This run uses the ASAP7 PDK with modified .lib files. The gates' delay, capacitance and power values were changed, so the results differ from those of the original ASAP7. The other PDK files (.lef, .gds, wire RC) are unchanged.

### src/rtl/y_alu.sv
// Execute-stage ALU: AND/OR/ADD/SUB on one shared adder, with a combinational signed-overflow flag and a sticky copy of it.
// Optional signed set-less-than on op 3'b111 when YALU_SLT_EN is defined.
module y_alu #(
  parameter int unsigned WIDTH = 32
) (
  input  logic             clk,
  input  logic             rst,
  input  logic [WIDTH-1:0] a,
  input  logic [WIDTH-1:0] b,
  input  logic [2:0]       op,
  output logic [WIDTH-1:0] z,
  output logic             ex,
  output logic             ex_sticky
);

  localparam int unsigned MSB = WIDTH - 1;

  localparam logic [2:0] OP_AND = 3'b000;
  localparam logic [2:0] OP_OR  = 3'b001;
  localparam logic [2:0] OP_ADD = 3'b010;
  localparam logic [2:0] OP_SUB = 3'b110;
`ifdef YALU_SLT_EN
  localparam logic [2:0] OP_SLT = 3'b111;
`endif

  logic             is_sub;
  logic [WIDTH-1:0] b_eff;
  logic [WIDTH-1:0] sum;
  logic             ovf;

  // SLT reuses the subtractor, so both codes select the inverted-b path.
`ifdef YALU_SLT_EN
  assign is_sub = (op == OP_SUB) || (op == OP_SLT);
`else
  assign is_sub = (op == OP_SUB);
`endif

  // Single shared adder; subtract is a + ~b + 1.
  assign b_eff = is_sub ? ~b : b;
  assign sum   = a + b_eff + WIDTH'(is_sub);

  // Signed overflow: addends share a sign that the result does not.
  assign ovf = (a[MSB] == b_eff[MSB]) && (sum[MSB] != a[MSB]);

`ifdef YALU_SLT_EN
  logic lt;
  // Sign XOR overflow gives the true signed ordering even when a - b overflows.
  assign lt = sum[MSB] ^ ovf;
`endif

  // Result and exception select; unused codes give zero.
  always_comb begin
    z  = '0;
    ex = 1'b0;
    case (op)
      OP_AND: z = a & b;
      OP_OR:  z = a | b;
      OP_ADD: begin
        z  = sum;
        ex = ovf;
      end
      OP_SUB: begin
        z  = sum;
        ex = ovf;
      end
`ifdef YALU_SLT_EN
      OP_SLT: z = WIDTH'(lt);
`endif
      default: begin
        z  = '0;
        ex = 1'b0;
      end
    endcase
  end

  // Sticky overflow record; reset wins over a coincident overflow.
  always_ff @(posedge clk) begin
    if (rst) ex_sticky <= 1'b0;
    else     ex_sticky <= ex_sticky | ex;
  end

endmodule

### config.mk
export PLATFORM = asap7
export DESIGN_NAME = y_alu
export DESIGN_NICKNAME = d
export VERILOG_FILES = /design/src/rtl/y_alu.sv
export SDC_FILE = /design/constraint.sdc
export NUM_CORES = 1
export LEC_CHECK = 0
export BUFFER_PORTS_ARGS = -buffer_cell BUFx2_ASAP7_75t_R
export CORE_UTILIZATION = 50
export CORNER = TC
export CTS_CLUSTER_DIAMETER = 30
export DETAILED_ROUTE_END_ITERATION = 16
export MAX_ROUTING_LAYER = M5
export PLACE_DENSITY = 0.76
export SLEW_MARGIN = 20
export SYNTH_ARGS = -nofsm -noshare
export SYNTH_HDL_FRONTEND = slang
export SYNTH_SLANG_ARGS = --single-unit
export TC_NLDM_LIB_FILES = /design/modified/asap7sc7p5t_AO_RVT_TT_nldm_211120.lib /design/modified/asap7sc7p5t_INVBUF_RVT_TT_nldm_220122.lib /design/modified/asap7sc7p5t_OA_RVT_TT_nldm_211120.lib /design/modified/asap7sc7p5t_SIMPLE_RVT_TT_nldm_211120.lib /design/modified/asap7sc7p5t_SEQ_RVT_TT_nldm_220123.lib
### constraint.sdc
# times in ps, capacitances in fF
create_clock -name clk -period 395 [get_ports clk]
set_input_delay 0 -clock clk [delete_from_list [all_inputs] [get_ports clk]]
set_output_delay 0 -clock clk [all_outputs]
set_load 5 [all_outputs]
### asap7_excerpts/config.mk
# Some lines of asap7/config.mk
# The design's config.mk overrides what is set with ?=.
export DONT_USE_CELLS          = *x1p*_ASAP7* *xp*_ASAP7*
export DONT_USE_CELLS          += SDF* ICG*
export IO_PLACER_H             ?= M4
export IO_PLACER_V             ?= M5
export PLACE_DENSITY ?= 0.60
export MIN_ROUTING_LAYER       ?= M2
export MIN_CLK_ROUTING_LAYER   ?= M4
export MAX_ROUTING_LAYER       ?= M7
### asap7_excerpts/tech.lef
# Some lines of asap7/lef/asap7_tech_1x_201209.lef
LAYER M1
  TYPE ROUTING ;
  DIRECTION VERTICAL ;
  PITCH 0.036 ;
  WIDTH 0.018 ;
END M1
LAYER M2
  TYPE ROUTING ;
  DIRECTION HORIZONTAL ;
  WIDTH 0.018 ;
  PITCH 0.045 0.036 ;
END M2
LAYER M3
  TYPE ROUTING ;
  DIRECTION VERTICAL ;
  PITCH 0.036 ;
  WIDTH 0.018 ;
END M3
LAYER M4
  TYPE ROUTING ;
  DIRECTION HORIZONTAL ;
  PITCH 0.048 ;
  WIDTH 0.024 ;
END M4
LAYER M5
  TYPE ROUTING ;
  DIRECTION VERTICAL ;
  PITCH 0.048 ;
  WIDTH 0.024 ;
END M5
LAYER M6
  TYPE ROUTING ;
  DIRECTION HORIZONTAL ;
  PITCH 0.064 ;
  WIDTH 0.032 ;
END M6
LAYER M7
  TYPE ROUTING ;
  DIRECTION VERTICAL ;
  PITCH 0.064 ;
  WIDTH 0.032 ;
  TYPE ROUTING ;
  DIRECTION VERTICAL ;
END M7
# Some lines of asap7/lef/asap7sc7p5t_28_R_1x_220121a.lef
SITE asap7sc7p5t
  CLASS CORE ;
  SIZE 0.054 BY 0.270 ;
END asap7sc7p5t
### asap7_excerpts/setRC.tcl
# Some lines of asap7/setRC.tcl
# kohm/um and fF/um, for estimates until the routed wires are extracted.
set_layer_rc -layer M2 -resistance 4.62311E-02 -capacitance 1.84542E-01
set_layer_rc -layer M3 -resistance 3.63251E-02 -capacitance 1.53955E-01
set_layer_rc -layer M4 -resistance 2.03083E-02 -capacitance 1.89434E-01
set_layer_rc -layer M5 -resistance 1.93005E-02 -capacitance 1.71593E-01
set_layer_rc -layer M6 -resistance 1.18619E-02 -capacitance 1.76146E-01
set_layer_rc -layer M7 -resistance 1.25311E-02 -capacitance 1.47030E-01
set_wire_rc -signal -resistance 3.23151E-02 -capacitance 1.73323E-01
set_wire_rc -clock -resistance 5.13971E-02 -capacitance 1.44549E-01
### asap7_excerpts/modified/cells.lib
/* Modified .lib (not the original ASAP7 values) */
/* An excerpt, not the whole library; the values are the modified ones that the flow read. Cells:
   for some kinds of gate, the type with the most instances after synthesis of the first run. Some
   cells of the worst setup path after layout of the first run are included. Some of that path's
   arcs have their delay table, with only the index points near the path's slews and loads. Where
   several tables fit an arc's edges, the slowest sets its delay; tables that set no delay on this
   path are left out. The other tables are samples, cut to their first index points. Units and
   nominal conditions, the same in each file, are given once. Other cells, attributes and tables are
   omitted. */
/* /design/modified/asap7sc7p5t_AO_RVT_TT_nldm_211120.lib (modified) */
library (asap7sc7p5t_AO_RVT_TT_nldm_211120) {
  delay_model : table_lookup;
  capacitive_load_unit (1,ff);
  leakage_power_unit : "1pW";
  time_unit : "1ps";
  voltage_unit : "1V";
  nom_voltage : 0.7;
  lu_table_template (delay_template_7x7_x1) {
    variable_1 : input_net_transition;
    variable_2 : total_output_net_capacitance;
  }
  power_lut_template (power_template_7x7_x1) {
    variable_1 : input_transition_time;
    variable_2 : total_output_net_capacitance;
  }
  cell (AO21x1_ASAP7_75t_R) {
    area : 0.08748;
    leakage_power () {
      value : 165.013;
    }
    pin (Y) {
      direction : output;
      function : "(A1 * A2) + (B)";
      max_capacitance : 46.08;
      internal_power () {
        related_pin : "B";
        when : "(!A1 * !A2)";
        rise_power (power_template_7x7_x1) {
          index_1 ("5, 10");
          index_2 ("0.72, 1.44, 2.88");
          values ( \
            "0.158683, 0.165048, 0.170259", \
            "0.152152, 0.158157, 0.163559" \
          );
        }
      }
    }
    pin (A1) {
      direction : input;
      capacitance : 0.550465;
      rise_capacitance : 0.550465;
      fall_capacitance : 0.542004;
    }
    pin (A2) {
      direction : input;
      capacitance : 0.56432;
      rise_capacitance : 0.56432;
      fall_capacitance : 0.563914;
    }
    pin (B) {
      direction : input;
      capacitance : 0.56503;
      rise_capacitance : 0.558865;
      fall_capacitance : 0.56503;
    }
  }
  cell (AO33x2_ASAP7_75t_R) {
    area : 0.1458;
    pin (Y) {
      direction : output;
      function : "(A1 * A2 * A3) + (B1 * B2 * B3)";
      max_capacitance : 92.16;
      timing () {
        related_pin : "B3";
        timing_sense : positive_unate;
        timing_type : combinational;
        when : "(A1 * A2 * !A3 * B1 * B2)";
        cell_fall (delay_template_7x7_x1) {
          index_1 ("5, 10");
          index_2 ("1.44, 2.88, 5.76");
          values ( \
            "32.7261, 36.1173, 41.4652", \
            "33.8696, 37.2627, 42.6441" \
          );
        }
      }
    }
    pin (A1) {
      direction : input;
      capacitance : 0.48776;
      rise_capacitance : 0.482931;
      fall_capacitance : 0.48776;
    }
    pin (A2) {
      direction : input;
      capacitance : 0.424676;
      rise_capacitance : 0.424676;
      fall_capacitance : 0.421769;
    }
    pin (A3) {
      direction : input;
      capacitance : 0.457543;
      rise_capacitance : 0.457543;
      fall_capacitance : 0.454153;
    }
    pin (B1) {
      direction : input;
      capacitance : 0.520192;
      rise_capacitance : 0.519826;
      fall_capacitance : 0.520192;
    }
    pin (B2) {
      direction : input;
      capacitance : 0.463209;
      rise_capacitance : 0.463209;
      fall_capacitance : 0.456197;
    }
    pin (B3) {
      direction : input;
      capacitance : 0.484144;
      rise_capacitance : 0.484144;
      fall_capacitance : 0.476456;
    }
  }
}
/* /design/modified/asap7sc7p5t_INVBUF_RVT_TT_nldm_220122.lib (modified) */
library (asap7sc7p5t_INVBUF_RVT_TT_nldm_211120) {
  lu_table_template (delay_template_7x7_x1) {
    variable_1 : input_net_transition;
    variable_2 : total_output_net_capacitance;
  }
  cell (BUFx2_ASAP7_75t_R) {
    area : 0.0729;
    leakage_power () {
      value : 167.804;
    }
    pin (Y) {
      direction : output;
      function : "A";
      max_capacitance : 92.16;
      timing () {
        related_pin : "A";
        timing_sense : positive_unate;
        timing_type : combinational;
        cell_fall (delay_template_7x7_x1) {
          index_1 ("5, 10");
          index_2 ("2.88, 5.76, 11.52");
          values ( \
            "18.7204, 23.299, 31.7191", \
            "20.2055, 24.7846, 33.2051" \
          );
        }
      }
    }
    pin (A) {
      direction : input;
      capacitance : 0.609078;
      rise_capacitance : 0.609078;
      fall_capacitance : 0.609022;
    }
  }
  cell (INVx1_ASAP7_75t_R) {
    area : 0.04374;
    leakage_power () {
      value : 54.7399;
    }
    pin (Y) {
      direction : output;
      function : "!A";
      max_capacitance : 46.08;
    }
    pin (A) {
      direction : input;
      capacitance : 0.843102;
      rise_capacitance : 0.843102;
      fall_capacitance : 0.84272;
    }
  }
  cell (INVx2_ASAP7_75t_R) {
    area : 0.05832;
    pin (Y) {
      direction : output;
      function : "!A";
      max_capacitance : 92.16;
      timing () {
        related_pin : "A";
        timing_sense : negative_unate;
        timing_type : combinational;
        cell_rise (delay_template_7x7_x1) {
          index_1 ("20, 40");
          index_2 ("1.44, 2.88, 5.76");
          values ( \
            "8.19232, 10.9662, 15.3776", \
            "11.003, 14.8618, 20.5803" \
          );
        }
      }
    }
    pin (A) {
      direction : input;
      capacitance : 1.62222;
      rise_capacitance : 1.62222;
      fall_capacitance : 1.62059;
    }
  }
}
/* /design/modified/asap7sc7p5t_OA_RVT_TT_nldm_211120.lib (modified) */
library (asap7sc7p5t_OA_RVT_TT_nldm_211120) {
  lu_table_template (delay_template_7x7_x1) {
    variable_1 : input_net_transition;
    variable_2 : total_output_net_capacitance;
  }
  cell (OA211x2_ASAP7_75t_R) {
    area : 0.11664;
    pin (Y) {
      direction : output;
      function : "(A1 * B * C) + (A2 * B * C)";
      max_capacitance : 92.16;
      timing () {
        related_pin : "A1";
        timing_sense : positive_unate;
        timing_type : combinational;
        cell_fall (delay_template_7x7_x1) {
          index_1 ("10, 20");
          index_2 ("2.88, 5.76");
          values ( \
            "26.5216, 31.0973", \
            "28.2233, 32.8154" \
          );
        }
      }
    }
    pin (A1) {
      direction : input;
      capacitance : 0.47833;
      rise_capacitance : 0.473461;
      fall_capacitance : 0.47833;
    }
    pin (A2) {
      direction : input;
      capacitance : 0.50657;
      rise_capacitance : 0.506318;
      fall_capacitance : 0.50657;
    }
    pin (B) {
      direction : input;
      capacitance : 0.385936;
      rise_capacitance : 0.385936;
      fall_capacitance : 0.379798;
    }
    pin (C) {
      direction : input;
      capacitance : 0.396365;
      rise_capacitance : 0.396365;
      fall_capacitance : 0.387939;
    }
  }
  cell (OA21x2_ASAP7_75t_R) {
    area : 0.10206;
    leakage_power () {
      value : 252.507;
    }
    pin (Y) {
      direction : output;
      function : "(A1 * B) + (A2 * B)";
      max_capacitance : 92.16;
    }
    pin (A1) {
      direction : input;
      capacitance : 0.54359;
      rise_capacitance : 0.536202;
      fall_capacitance : 0.54359;
    }
    pin (A2) {
      direction : input;
      capacitance : 0.573193;
      rise_capacitance : 0.572246;
      fall_capacitance : 0.573193;
    }
    pin (B) {
      direction : input;
      capacitance : 0.561201;
      rise_capacitance : 0.561201;
      fall_capacitance : 0.553809;
    }
  }
}
/* /design/modified/asap7sc7p5t_SIMPLE_RVT_TT_nldm_211120.lib (modified) */
library (asap7sc7p5t_SIMPLE_RVT_TT_nldm_211120) {
  lu_table_template (delay_template_7x7_x1) {
    variable_1 : input_net_transition;
    variable_2 : total_output_net_capacitance;
  }
  power_lut_template (power_template_7x7_x1) {
    variable_1 : input_transition_time;
    variable_2 : total_output_net_capacitance;
  }
  cell (AND2x2_ASAP7_75t_R) {
    area : 0.08748;
    leakage_power () {
      value : 157.275;
    }
    pin (Y) {
      direction : output;
      function : "(A * B)";
      max_capacitance : 92.16;
    }
    pin (A) {
      direction : input;
      capacitance : 0.536492;
      rise_capacitance : 0.536492;
      fall_capacitance : 0.521814;
    }
    pin (B) {
      direction : input;
      capacitance : 0.584217;
      rise_capacitance : 0.583888;
      fall_capacitance : 0.584217;
    }
  }
  cell (AND3x2_ASAP7_75t_R) {
    area : 0.10206;
    pin (Y) {
      direction : output;
      function : "(A * B * C)";
      max_capacitance : 92.16;
      timing () {
        related_pin : "C";
        timing_sense : positive_unate;
        timing_type : combinational;
        cell_rise (delay_template_7x7_x1) {
          index_1 ("5, 10, 20");
          index_2 ("1.44, 2.88, 5.76");
          values ( \
            "18.792, 21.5708, 26.2229", \
            "19.45, 22.2422, 26.8745", \
            "20.6106, 23.3972, 28.0383" \
          );
        }
      }
    }
    pin (A) {
      direction : input;
      capacitance : 0.655408;
      rise_capacitance : 0.653974;
      fall_capacitance : 0.655408;
    }
    pin (B) {
      direction : input;
      capacitance : 0.611394;
      rise_capacitance : 0.611394;
      fall_capacitance : 0.5987;
    }
    pin (C) {
      direction : input;
      capacitance : 0.648367;
      rise_capacitance : 0.648367;
      fall_capacitance : 0.634771;
    }
  }
  cell (FAx1_ASAP7_75t_R) {
    area : 0.20412;
    pin (CON) {
      direction : output;
      function : "(!A * !B) + (!A * !CI) + (!B * !CI)";
      max_capacitance : 46.08;
      timing () {
        related_pin : "CI";
        timing_sense : negative_unate;
        timing_type : combinational;
        when : "(!A * B)";
        cell_rise (delay_template_7x7_x1) {
          index_1 ("5, 10, 20");
          index_2 ("2.88, 5.76");
          values ( \
            "22.8991, 37.378", \
            "23.8772, 38.492", \
            "25.8545, 40.4435" \
          );
        }
      }
    }
    pin (SN) {
      direction : output;
      function : "(A * B * !CI) + (A * !B * CI) + (!A * B * CI) + (!A * !B * !CI)";
      max_capacitance : 46.08;
    }
    pin (A) {
      direction : input;
      capacitance : 2.5212;
      rise_capacitance : 2.51614;
      fall_capacitance : 2.5212;
    }
    pin (B) {
      direction : input;
      capacitance : 2.75546;
      rise_capacitance : 2.75429;
      fall_capacitance : 2.75546;
    }
    pin (CI) {
      direction : input;
      capacitance : 2.06235;
      rise_capacitance : 2.05937;
      fall_capacitance : 2.06235;
    }
  }
  cell (MAJx2_ASAP7_75t_R) {
    area : 0.13122;
    leakage_power () {
      value : 180.91;
    }
    pin (Y) {
      direction : output;
      function : "(A * B) + (A * C) + (B * C)";
      max_capacitance : 92.16;
      internal_power () {
        related_pin : "C";
        when : "(!A * B)";
        rise_power (power_template_7x7_x1) {
          index_1 ("5, 10");
          index_2 ("1.44, 2.88");
          values ( \
            "0.192843, 0.202052", \
            "0.186179, 0.195747" \
          );
        }
      }
    }
    pin (A) {
      direction : input;
      capacitance : 0.824713;
      rise_capacitance : 0.824211;
      fall_capacitance : 0.824713;
    }
    pin (B) {
      direction : input;
      capacitance : 1.55624;
      rise_capacitance : 1.5439;
      fall_capacitance : 1.55624;
    }
    pin (C) {
      direction : input;
      capacitance : 1.32343;
      rise_capacitance : 1.32343;
      fall_capacitance : 1.32229;
    }
  }
  cell (NAND2x1_ASAP7_75t_R) {
    area : 0.08748;
    leakage_power () {
      value : 72.9884;
    }
    pin (Y) {
      direction : output;
      function : "(!A) + (!B)";
      max_capacitance : 46.08;
      timing () {
        related_pin : "A";
        timing_sense : negative_unate;
        timing_type : combinational;
        cell_rise (delay_template_7x7_x1) {
          index_1 ("5, 10");
          index_2 ("0.72, 1.44");
          values ( \
            "7.36774, 9.47232", \
            "8.58567, 10.7593" \
          );
        }
      }
    }
    pin (A) {
      direction : input;
      capacitance : 1.32685;
      rise_capacitance : 1.32685;
      fall_capacitance : 1.27832;
    }
    pin (B) {
      direction : input;
      capacitance : 1.32704;
      rise_capacitance : 1.32505;
      fall_capacitance : 1.32704;
    }
  }
  cell (NOR2x1_ASAP7_75t_R) {
    area : 0.08748;
    leakage_power () {
      value : 82.0628;
    }
    pin (Y) {
      direction : output;
      function : "(!A * !B)";
      max_capacitance : 46.08;
      timing () {
        related_pin : "A";
        timing_sense : negative_unate;
        timing_type : combinational;
        cell_fall (delay_template_7x7_x1) {
          index_1 ("20, 40, 80, 160");
          index_2 ("1.44, 2.88, 5.76");
          values ( \
            "15.4412, 20.0194, 28.8238", \
            "20.6705, 26.3811, 35.5175", \
            "27.644, 35.5305, 47.783", \
            "37.4576, 48.1885, 64.9599" \
          );
        }
      }
    }
    pin (A) {
      direction : input;
      capacitance : 0.961306;
      rise_capacitance : 0.925193;
      fall_capacitance : 0.961306;
    }
    pin (B) {
      direction : input;
      capacitance : 0.976493;
      rise_capacitance : 0.976493;
      fall_capacitance : 0.974122;
    }
  }
  cell (OR2x2_ASAP7_75t_R) {
    area : 0.08748;
    pin (Y) {
      direction : output;
      function : "(A) + (B)";
      max_capacitance : 92.16;
      timing () {
        related_pin : "B";
        timing_sense : positive_unate;
        timing_type : combinational;
        cell_fall (delay_template_7x7_x1) {
          index_1 ("20, 40, 80");
          index_2 ("1.44, 2.88");
          values ( \
            "17.4859, 19.6775", \
            "21.2903, 23.5148", \
            "26.6592, 28.983" \
          );
        }
      }
    }
    pin (A) {
      direction : input;
      capacitance : 0.689135;
      rise_capacitance : 0.673823;
      fall_capacitance : 0.689135;
    }
    pin (B) {
      direction : input;
      capacitance : 0.708239;
      rise_capacitance : 0.708239;
      fall_capacitance : 0.7066;
    }
  }
  cell (OR3x1_ASAP7_75t_R) {
    area : 0.08748;
    leakage_power () {
      value : 152.131;
    }
    pin (Y) {
      direction : output;
      function : "(A) + (B) + (C)";
      max_capacitance : 46.08;
    }
    pin (A) {
      direction : input;
      capacitance : 0.804452;
      rise_capacitance : 0.804452;
      fall_capacitance : 0.8016;
    }
    pin (B) {
      direction : input;
      capacitance : 0.752164;
      rise_capacitance : 0.73677;
      fall_capacitance : 0.752164;
    }
    pin (C) {
      direction : input;
      capacitance : 0.752553;
      rise_capacitance : 0.735723;
      fall_capacitance : 0.752553;
    }
  }
  cell (XNOR2x2_ASAP7_75t_R) {
    area : 0.16038;
    leakage_power () {
      value : 219.979;
    }
    pin (Y) {
      direction : output;
      function : "(A * B) + (!A * !B)";
      max_capacitance : 92.16;
      timing () {
        related_pin : "B";
        timing_sense : negative_unate;
        timing_type : combinational;
        when : "!A";
        cell_fall (delay_template_7x7_x1) {
          index_1 ("5, 10, 20");
          index_2 ("1.44, 2.88");
          values ( \
            "27.9862, 30.9827", \
            "29.2027, 32.1716", \
            "31.3553, 34.3441" \
          );
        }
      }
      internal_power () {
        related_pin : "B";
        when : "!A";
        rise_power (power_template_7x7_x1) {
          index_1 ("5, 10, 20");
          index_2 ("1.44, 2.88, 5.76");
          values ( \
            "0.783506, 0.796046, 0.80837", \
            "0.777171, 0.789192, 0.801064", \
            "0.767843, 0.779864, 0.792411" \
          );
        }
      }
    }
    pin (A) {
      direction : input;
      capacitance : 1.17691;
      rise_capacitance : 1.17176;
      fall_capacitance : 1.17691;
    }
    pin (B) {
      direction : input;
      capacitance : 1.13782;
      rise_capacitance : 1.13782;
      fall_capacitance : 1.01128;
    }
  }
}
/* /design/modified/asap7sc7p5t_SEQ_RVT_TT_nldm_220123.lib (modified) */
library (asap7sc7p5t_SEQ_RVT_TT_nldm_220123) {
  lu_table_template (delay_template_7x7) {
    variable_1 : input_net_transition;
    variable_2 : total_output_net_capacitance;
  }
  cell (DFFHQNx1_ASAP7_75t_R) {
    area : 0.2916;
    leakage_power () {
      value : 385.958;
    }
    pin (QN) {
      direction : output;
      function : "IQN";
      max_capacitance : 46.08;
      timing () {
        related_pin : "CLK";
        timing_sense : non_unate;
        timing_type : rising_edge;
        cell_rise (delay_template_7x7) {
          index_1 ("5, 10, 20");
          index_2 ("0.72, 1.44");
          values ( \
            "25.3182, 27.9496", \
            "26.2501, 28.8844", \
            "28.0096, 30.6447" \
          );
        }
      }
    }
    pin (CLK) {
      direction : input;
      capacitance : 0.650388;
      rise_capacitance : 0.65002;
      fall_capacitance : 0.650388;
    }
    pin (D) {
      direction : input;
      capacitance : 0.765586;
      rise_capacitance : 0.765586;
      fall_capacitance : 0.761317;
    }
    ff (IQN,IQNN) {
      clocked_on : "CLK";
      next_state : "!D";
    }
  }
}
(results with the modified .lib)
; Cells and area after synthesis of the first run, for the excerpt's cell types
[synth_cell_usage]
columns = lib_cell, count, area_um2
row1 = AO21x1, 80, 6.998
row2 = XNOR2x2, 61, 9.783
row3 = INVx1, 60, 2.624
row4 = BUFx2, 54, 3.937
row5 = MAJx2, 35, 4.593
row6 = AND2x2, 33, 2.887
row7 = NAND2x1, 33, 2.887
row8 = OR3x1, 29, 2.537
row9 = NOR2x1, 26, 2.274
row10 = OA21x2, 25, 2.552
row11 = OA211x2, 24, 2.799
row12 = OR2x2, 17, 1.487
row13 = INVx2, 2, 0.117
row14 = DFFHQNx1, 1, 0.292
row15 = FAx1, 1, 0.204
row16 = AO33x2, 1, 0.146
row17 = AND3x2, 1, 0.102
row18 = other types (31), 236, 31.332
row19 = all cells, 719, 77.551

; Cell delays on the worst setup path of the routed design of the first run
; Loads are pin plus wire capacitance. Wire resistance can move a delay away from a plain table lookup.
[layout_launch]
kind = input -> output
port_arrival_ps = 0.0
[layout_path_arcs]
columns = lib_cell, arc, edge_in_out, input_wire_delay_ps, in_slew_ps, output_load_fF, cell_delay_ps
row1 = BUFx2, A->Y, fall->fall, 0.0, 0.1, 5.63, 21.0
row2 = INVx2, A->Y, fall->rise, 1.4, 22.1, 1.59, 8.7
row3 = AND3x2, C->Y, rise->rise, 0.1, 9.6, 2.26, 20.9
row4 = XNOR2x2, B->Y, rise->fall, 0.2, 12.2, 2.15, 31.1
row5 = FAx1, CI->CON, fall->rise, 0.1, 12.1, 3.86, 29.2
row6 = NOR2x1, A->Y, rise->fall, 0.1, 54.8, 1.69, 24.4
row7 = OR2x2, B->Y, fall->fall, 0.1, 25.0, 0.58, 17.1
row8 = AO33x2, B3->Y, fall->fall, 0.0, 5.4, 1.60, 33.2
row9 = OR4x1, D->Y, fall->fall, 0.1, 12.7, 2.66, 30.5
row10 = AND2x2, B->Y, fall->fall, 0.2, 18.0, 0.54, 14.3
row11 = OA211x2, A2->Y, fall->fall, 0.0, 4.6, 1.69, 23.1
row12 = OA211x2, A1->Y, fall->fall, 0.1, 11.8, 4.66, 29.3
row13 = OA21x2, A1->Y, fall->fall, 0.9, 20.3, 2.05, 20.9
row14 = XNOR2x1, B->Y, fall->fall, 0.2, 9.9, 0.60, 15.4
row15 = AO32x2, B1->Y, fall->fall, 0.1, 9.0, 0.77, 27.7
row16 = BUFx2, A->Y, fall->fall, 0.1, 10.0, 5.10, 23.5
[layout_capture]
arrival_ps = 374.5
required_time_ps = 395.0
path_slack_ps = 20.5

(results with the modified .lib)
==> results of run 1 <==
how the worst min path moves through the flow:
stage | slack, ps | to
3_3_place_gp | 36 | ex_sticky$_SDFF_PP0_
3_5_place_dp | 37 | ex_sticky$_SDFF_PP0_
5_1_grt | 38 | ex_sticky$_SDFF_PP0_
4_1_cts | 37 | ex_sticky$_SDFF_PP0_
2_1_floorplan | 20 | ex_sticky$_SDFF_PP0_
6_report | 36 | ex_sticky$_SDFF_PP0_
kinds of logic after synthesis:
logic type,Yosys count,synth area share
adders and majority gates,36,0.0619
xor gates and xnor gates,87,0.182
buffers and inverters,134,0.121
DFF,1,0.00376
and+or+nand+nor,215,0.258
AOI/OAI and AO/OA,246,0.374
stage by stage:
step	cells	total power (W)	area [um2]	worst slack, ps
floorplan	719	0.000369	77.6	2.82
global placement	851	0.000414	82.1	27.1
detailed placement	851	0.000417	82.1	22.7
CTS	851	0.000418	82.1	21.8
global route	851	0.000432	82.1	10.6
finish	851	0.000419	82.1	20.5
cell type report:
cell class                      instances  share of cell area
Tap cell                               90              0.0320
Multi-Input combinational cell        584               0.827
Inverter                               63              0.0343
Timing Repair Buffer                  113               0.103
Sequential cell                         1             0.00355
routing by layer:
| layer | global-route usage | vias up |
|---|---|---|
| M2 | 0.246 | 3790 |
| M7 | - | - |
| M3 | 0.232 | 465 |
| M1 | - | 2691 |
| M4 | 0.00717 | 65 |
| M6 | - | 0 |
| M5 | 0.0177 | 0 |
worst min-delay path, cell delays in order:
cell and delay (ps):
BUFx2 13, INVx1 7, AO221x1 21
placed cells by master (no fill, tap or decap), types with 29 or more instances in the layout:
cell type and instances:
BUFx2 102, AO21x1 80, XNOR2x2 61, INVx1 60
MAJx2 35, NAND2x1 33, AND2x2 33, AO32x1 32
OR3x1 29
power breakdown:
part,total [W],switching [W],internal [W]
Combinational,0.000413,0.000181,0.000233
Clock,0,0,0
Sequential,0.00000581,0.0000000774,0.00000573
Total,0.000419,0.000181,0.000238
==> metrics.txt, run 1 <==
status=complete, no violations; reg2reg path depth=2; RR Endpoint=ex_sticky$_SDFF_PP0_; via count=approximately 7k; area of the mapped netlist=77.6 um2; Filler cells=850; WP data arrival=375 ps; Netlist cell types=48; Initial Util=0.514; final WL=1890 um; latest clock arrival within the worst-skew pair=0.05 ps; wire length on M2=685 um; flop-to-flop setup slack=329 ps; cell family with most CP delay=compound AO/OA/AOI/OAI gates; post-route ant nets=0; final core occ=0.544; FF+latch count, synth=1; Setup Viol. Count Final=0; critical path's largest stage delay=33 ps; # hold bufs at CTS=0; DRT Pass-1 Iters=4; final net count=833; fin crit share=0.948; Max FO, Critical Path=5; unrepaired setup endpoints after global routing=false; Mean Syn Cell Area=0.108 um2; num ports=103; setup repair bufs after CTS=0; top cells by area, synth=XNOR2x2 (13%), AO21x1 (9.0%), MAJx2 (5.9%); sequential area share after synthesis=0.00376; DR WL M4=170 um; IO Port Bufs=102; Syn-to-layout area delta=5.88%; cell with the most instances after synthesis=AO21x1; worst hold slack=roughly 36 ps; setup TNS=0 ps; Die Width=14.5 um; GRT overflow=0; top_reg_cell synth=DFFHQNx1; Synth warnings=1; top layer in use=M5; top flop regs=ex_sticky: 1 flops; Critical-path top delay cell=AO33x2; cell depth of the worst setup path=16; Worst Setup EP=z[28]; vias per inst=8.24; die footprint=209 um2; Placer Congestion=0.641; slew margin rel.=0.461; CORE AREA=151 um2; WL/cell=2.22 um; top cell type's share of synthesized area=0.126; Buf/Inv on CP=3; post_cts resized=0; area occupied by multi-input gates=67.9 um2; Post-Synthesis Net Count=between 700 and 800; CP Launch Point=op[0]; Post-Synthesis Cells=719; DRC Markers=0; Pins Over Slew Limit=0; Worst Tran Pin Value=173 ps; vias in the first global route=6,441; reg2reg start=ex_sticky$_SDFF_PP0_; max_cap viols=0; min-delay src=rst; Async SR Flop Fraction=0; PD cells=5110 nW/um2; routed wl M3=~970 um; critical path launch point type=input pin; layout cell share with drive strength beyond 1=0.468; top post-synthesis cells by count=AO21x1 (80), XNOR2x2 (61), INVx1 (60), BUFx2 (54), MAJx2 (35); hold path depth=3; DP Wirelength=1480 um; Crit Path Category=in2out; Top reg by flops=ex_sticky; Ant. Diodes=0; Synth area leader=XNOR2x2; WP data required=~400 ps; Core Rows=45; FF+latch area=0.292 um2; CTS clk-pin slew, worst paths=~0.16 ps; Final Hold Fails=0; crit path capture type=primary output; min cycle time layout=375 ps; Max Clock Freq=2670 MHz; worst min-delay path category=in2reg; Lkg Pwr=73.7 nW; first-pass GRT wire length=3020 um; pin count of the biggest net entering global routing=54; GRT Overall Usage=0.137; chip height=14.5 um; Fin Clk Skew=0 ps; peak supply drop=roughly 1.0 mV; crit-path cells=BUFx2, INVx2, AND3x2, XNOR2x2, FAx1, NOR2x1, OR2x2, AO33x2, OR4x1, AND2x2, OA211x2, OA211x2, OA21x2, XNOR2x1, AO32x2, BUFx2; max reg flops=1; initial DRC count=191
No activity file was read; power rests on OpenSTA's default activity.
==> run 2: changes to the inputs <==
--- a/config.mk
+++ b/config.mk
@@ -6,6 +6,7 @@
 export NUM_CORES = 1
 export LEC_CHECK = 0
 export BUFFER_PORTS_ARGS = -buffer_cell BUFx2_ASAP7_75t_R
+export CORE_MARGIN = 0.5
 export CORE_UTILIZATION = 50
 export CORNER = TC
 export CTS_CLUSTER_DIAMETER = 30
(results with the modified .lib)
==> run 2 against run 1 <==
  * Combinational power about the same
  * Register-to-register slack about the same
  * Routed wire length decreased by 2.2%
  * Final cell count decreased by 0.12%
  * Cell area about the same
  * Worst setup slack improved by 0.20 ps
  * Maximum frequency about the same
  * Worst hold slack about the same
  * Highest routed layer unchanged
==> metrics.txt, run 2 (synthesis gave the netlist of run 1 again) <==
status=complete, no violations; vias per inst=8.21 (-0.30%); min cycle time layout=374 ps (-0.199 ps); Worst Tran Pin Value=175 ps (+1.97 ps); layout cell share with drive strength beyond 1=0.467 (-0.000700); max_cap viols=0 (unchanged); die footprint=181 um2 (-13%); fin worst setup slack=20.7 ps (+0.199 ps); Pins Over Slew Limit=0 (unchanged); Max Clock Freq=2670 MHz (about the same); crit path capture type=primary output; slew margin rel.=0.454 (-0.00616); PD cells=5110 nW/um2 (about the same); critical path launch point type=input pin; # hold bufs at CTS=0 (unchanged); Setup Viol. Count Final=0 (unchanged); fin crit share=0.948 (about the same); DR WL M4=177 um (+4.1%); setup repair bufs after CTS=0 (unchanged); vias in the first global route=6,541 (+1.6%); dpl ws=24.5 ps (+1.82 ps); DRT Pass-1 Iters=4 (unchanged); Ant. Diodes=0 (unchanged); DP Wirelength=1440 um (-2.9%); GRT Overall Usage=0.156 (+0.0191); GRT overflow=0 (unchanged); post-route ant nets=0 (unchanged); post-route insts no fill=850 (-0.12%); M2 Track Usage GR=0.274 (+0.0281); IO Port Bufs=102 (unchanged); chip height=13.5 um (-6.9%); GRT M3 Usage=0.261 (+0.0286); wire length on M2=642 um (-6.3%); setup TNS=0 ps (unchanged); Syn-to-layout area delta=5.85% (about the same); initial DRC count=187 (-2.1%); Top Usage Layer GRT=M2; final net count=832 (-0.12%); placed cell area=82.1 um2 (about the same); post_cts resized=0 (unchanged); Top reg by flops=ex_sticky; Placed Cells=850 (-0.12%); pin count of the biggest net entering global routing=68 (+26%); M4 usage in global routing=0.0120 (+0.00483); post-route cell area=82.1 um2 (about the same); Filler cells=841 (-1.1%); most frequent cells in the layout=BUFx2 (102), AO21x1 (80), XNOR2x2 (61); WP data required=395 ps (about the same); CTS clk-pin slew, worst paths=0.2 ps (about the same); Lkg Pwr=73.7 nW (unchanged); unrepaired setup endpoints after global routing=false; routed wl M3=946 um (-2.4%); num ports=103 (unchanged); CORE AREA=150 um2 (-0.43%); WP data arrival=374 ps (about the same); DRC Markers=0 (unchanged); max reg flops=1 (unchanged); final core occ=0.546 (+0.00218); top flop regs=ex_sticky: 1 flops; Placer Congestion=0.636 (-0.75%); final WL=1850 um (-2.2%); Core Rows=45 (unchanged); Final Hold Fails=0 (unchanged); Max FO, Critical Path=9 (+4); most common cell after layout, fill and taps aside=BUFx2; latest clock arrival within the worst-skew pair=0.05 ps (about the same); via count=6,982 (-0.41%); first-pass GRT wire length=2940 um (-2.4%); peak supply drop=1.10 mV (+8.9%); Initial Util=0.516 (+0.00224); Fin Clk Skew=0 ps (unchanged); Crit Path Category=in2out; worst min-delay path category=in2reg; WL/cell=2.17 um (-2.1%); Die Width=13.5 um (-6.9%)
==> run 2: layout make-up <==
| cell class | count | area, um2 | share of cell area |
|---|---|---|---|
| Multi-Input combinational cell | 584 | 67.9 | 0.828 |
| Inverter | 63 | 2.81 | 0.0343 |
| Sequential cell | 1 | 0.292 | 0.00355 |
| Tap cell | 90 | 2.62 | 0.0320 |
| Timing Repair Buffer | 112 | 8.43 | 0.103 |
==> run 2: worst max-delay path, stage by stage <==
cell and delay, ps:
BUFx2 24, AND3x2 24, XNOR2x2 31, FAx1 30
NOR2x1 24, OR2x2 17, AO33x2 33, OR4x1 31
AND2x2 14, OA211x2 23, OA211x2 30, OA21x2 21
XNOR2x1 16, AO32x2 28, BUFx2 24
==> run 2: stage by stage <==
stage          power (W)  hold WS (ps)
2_1_floorplan   0.000369          19.9
3_3_place_gp    0.000414          35.8
3_5_place_dp    0.000417          36.5
4_1_cts         0.000418          36.4
5_1_grt         0.000431          37.7
6_report        0.000420          36.3
==> run 2: path summary, 6_finish.rpt <==
check / from / to / slack [ps] / cells past startpoint
setup / recovery: op[1] / z[28] / 21 / 15
hold / removal: rst / ex_sticky$_SDFF_PP0_ / 36 / 3
setup reg to reg: ex_sticky$_SDFF_PP0_ / ex_sticky$_SDFF_PP0_ / 329 / 2
hold reg to reg: ex_sticky$_SDFF_PP0_ / ex_sticky$_SDFF_PP0_ / 46 / 2
==> run 2: power breakdown <==
group          internal (W)  switching [W]
registers        0.00000573   0.0000000740
logic              0.000233       0.000181
clock network             0              0
total              0.000238       0.000181
==> run 2: metal layers <==
layer / part of all wire / vias to the layer above
M2: 0.35 / 3724
M4: 0.096 / 82
M5: 0.043 / 0
M3: 0.51 / 486
M6: 0 / 0
M1: - / 2690
M7: 0 / -
==> run 3: changes to the inputs <==
--- a/config.mk
+++ b/config.mk
@@ -13,6 +13,7 @@
 export DETAILED_ROUTE_END_ITERATION = 16
 export MAX_ROUTING_LAYER = M5
 export PLACE_DENSITY = 0.76
+export REMOVE_ABC_BUFFERS = 1
 export SLEW_MARGIN = 20
 export SYNTH_ARGS = -nofsm -noshare
 export SYNTH_HDL_FRONTEND = slang
(results with the modified .lib)
==> run 3 against run 2 <==
  * Critical path depth fell by 1
  * Register-to-register slack barely moved
  * Clock skew did not move
  * Via count rose by 1.2%
  * Global-route usage rose by 0.12 points
  * Combinational power barely moved
  * Sequential power barely moved
  * Critical path type unchanged
  * Worst setup slack improved by 14 ps
  * Largest power group unchanged
  * Sequential share of layout area barely moved
  * Worst hold slack improved by 1.5 ps
  * Largest cell class unchanged
==> metrics.txt, run 3 (synthesis gave the netlist of run 1 again) <==
Crit Path Category=in2out; worst min-delay path category=in2reg; final core occ=0.548 (+0.00145); setup TNS=0 ps (unchanged); pin count of the biggest net entering global routing=48 (-29%); final net count=834 (+0.24%); post_cts resized=0 (unchanged); DRT Pass-1 Iters=4 (unchanged); via count=7,065 (+1.2%); most common cell after layout, fill and taps aside=BUFx2; die footprint=181 um2 (unchanged); peak supply drop=0.916 mV (-17%); Ant. Diodes=0 (unchanged); PD cells=5100 nW/um2 (-0.28%); first-pass GRT wire length=2960 um (+0.61%); Max Clock Freq=2780 MHz (+3.9%); min cycle time layout=360 ps (-14.2 ps); DRC Markers=0 (unchanged); Top reg by flops=ex_sticky; WP data required=395 ps (about the same); max_cap viols=0 (unchanged); CTS clk-pin slew, worst paths=0.2 ps (about the same); DP Wirelength=1460 um (+1.6%); crit path capture type=primary output; Final Hold Fails=0 (unchanged); Placer Congestion=0.648 (+1.9%); GRT overflow=0 (unchanged); setup repair bufs after CTS=0 (unchanged); top flop regs=ex_sticky: 1 flops; Fin Clk Skew=0 ps (unchanged); max reg flops=1 (unchanged); WP data arrival=360 ps (-14 ps); GRT Overall Usage=0.157 (+0.00123); Initial Util=0.516 (unchanged); most frequent cells in the layout=BUFx2 (102), AO21x1 (80), XNOR2x2 (61); post-route insts no fill=852 (+0.24%); # hold bufs at CTS=0 (unchanged); dpl ws=37.0 ps (+12.5 ps); Max FO, Critical Path=18 (+9); post-route ant nets=0 (unchanged); latest clock arrival within the worst-skew pair=0.07 ps (about the same); Placed Cells=852 (+0.24%); WL/cell=2.18 um (+0.58%); Die Width=13.5 um (unchanged); initial DRC count=246 (+32%); vias in the first global route=6,498 (-0.66%); vias per inst=8.29 (+0.95%); final WL=1860 um (+0.81%); status=complete, no violations; fin worst setup slack=34.9 ps (+14.2 ps); Setup Viol. Count Final=0 (unchanged); Core Rows=45 (unchanged); layout cell share with drive strength beyond 1=0.467 (about the same); slew margin rel.=0.557 (+0.103); fin crit share=0.912 (-0.0359); Worst Tran Pin Value=142 ps (-32.8 ps); Pins Over Slew Limit=0 (unchanged); num ports=103 (unchanged); critical path launch point type=input pin; chip height=13.5 um (unchanged); Syn-to-layout area delta=6.13%; unrepaired setup endpoints after global routing=false; placed cell area=82.3 um2 (+0.27%); IO Port Bufs=102 (unchanged); CORE AREA=150 um2 (unchanged); post-route cell area=82.3 um2 (+0.27%); Lkg Pwr=74.1 nW (+0.60%)
## run 3: cell types whose count changed in the layout (fill, tap and decap cells not counted), sizes merged
cell / change
BUF: +2
## run 3: per-layer routing
| layer | part of all wire | vias to the layer above | routed length [um] | global-route usage |
|---|---|---|---|---|
| M1 | - | 2695 | - | - |
| M2 | 0.36 | 3845 | 666 | 0.282 |
| M3 | 0.53 | 469 | 979 | 0.272 |
| M4 | 0.096 | 56 | 178 | 0.0138 |
| M5 | 0.019 | 0 | 35 | 0.0102 |
| M6 | 0 | 0 | 0 | - |
| M7 | 0 | - | 0 | - |
## run 3: critical path, cell delays in order
cell,delay (ps)
BUFx2,19
BUFx3,26
INVx3,18
OR3x1,49
BUFx3,35
XNOR2x1,17
AO32x1,26
AO21x2,24
AO21x1,22
AO222x2,34
AOI21x1,22
XOR2x2,28
NOR2x2,9
BUFx2,23
## run 3: final cells by class
type / count / area, um2
well taps: 90 / 2.62
flip-flops and latches: 1 / 0.292
multi-input cells: 584 / 67.9
fillers: 844 / 67.9
repair buffers: 114 / 8.66
inverters: 63 / 2.81
## run 3: path summary, 6_finish.rpt
path                             start                    to  slack (ps)  cells past startpoint
setup / recovery                 op[1]                    ex          35                     14
hold / removal                     rst  ex_sticky$_SDFF_PP0_          38                      3
setup reg to reg  ex_sticky$_SDFF_PP0_  ex_sticky$_SDFF_PP0_         328                      2
hold reg to reg   ex_sticky$_SDFF_PP0_  ex_sticky$_SDFF_PP0_          47                      2
## run 3: metrics by stage
stage,power (W),hold WS [ps]
5_1_grt,0.000431,38.7
3_5_place_dp,0.000417,37.5
3_3_place_gp,0.000414,35.8
6_report,0.000419,37.8
4_1_cts,0.000418,37.5
2_1_floorplan,0.000333,19.9
## run 3: where the power goes
part	switching, W	internal (W)	leakage, nW
Combinational	0.000181	0.000233	73.8
Sequential	0.0000000744	0.00000573	0.372
Clock	0	0	0
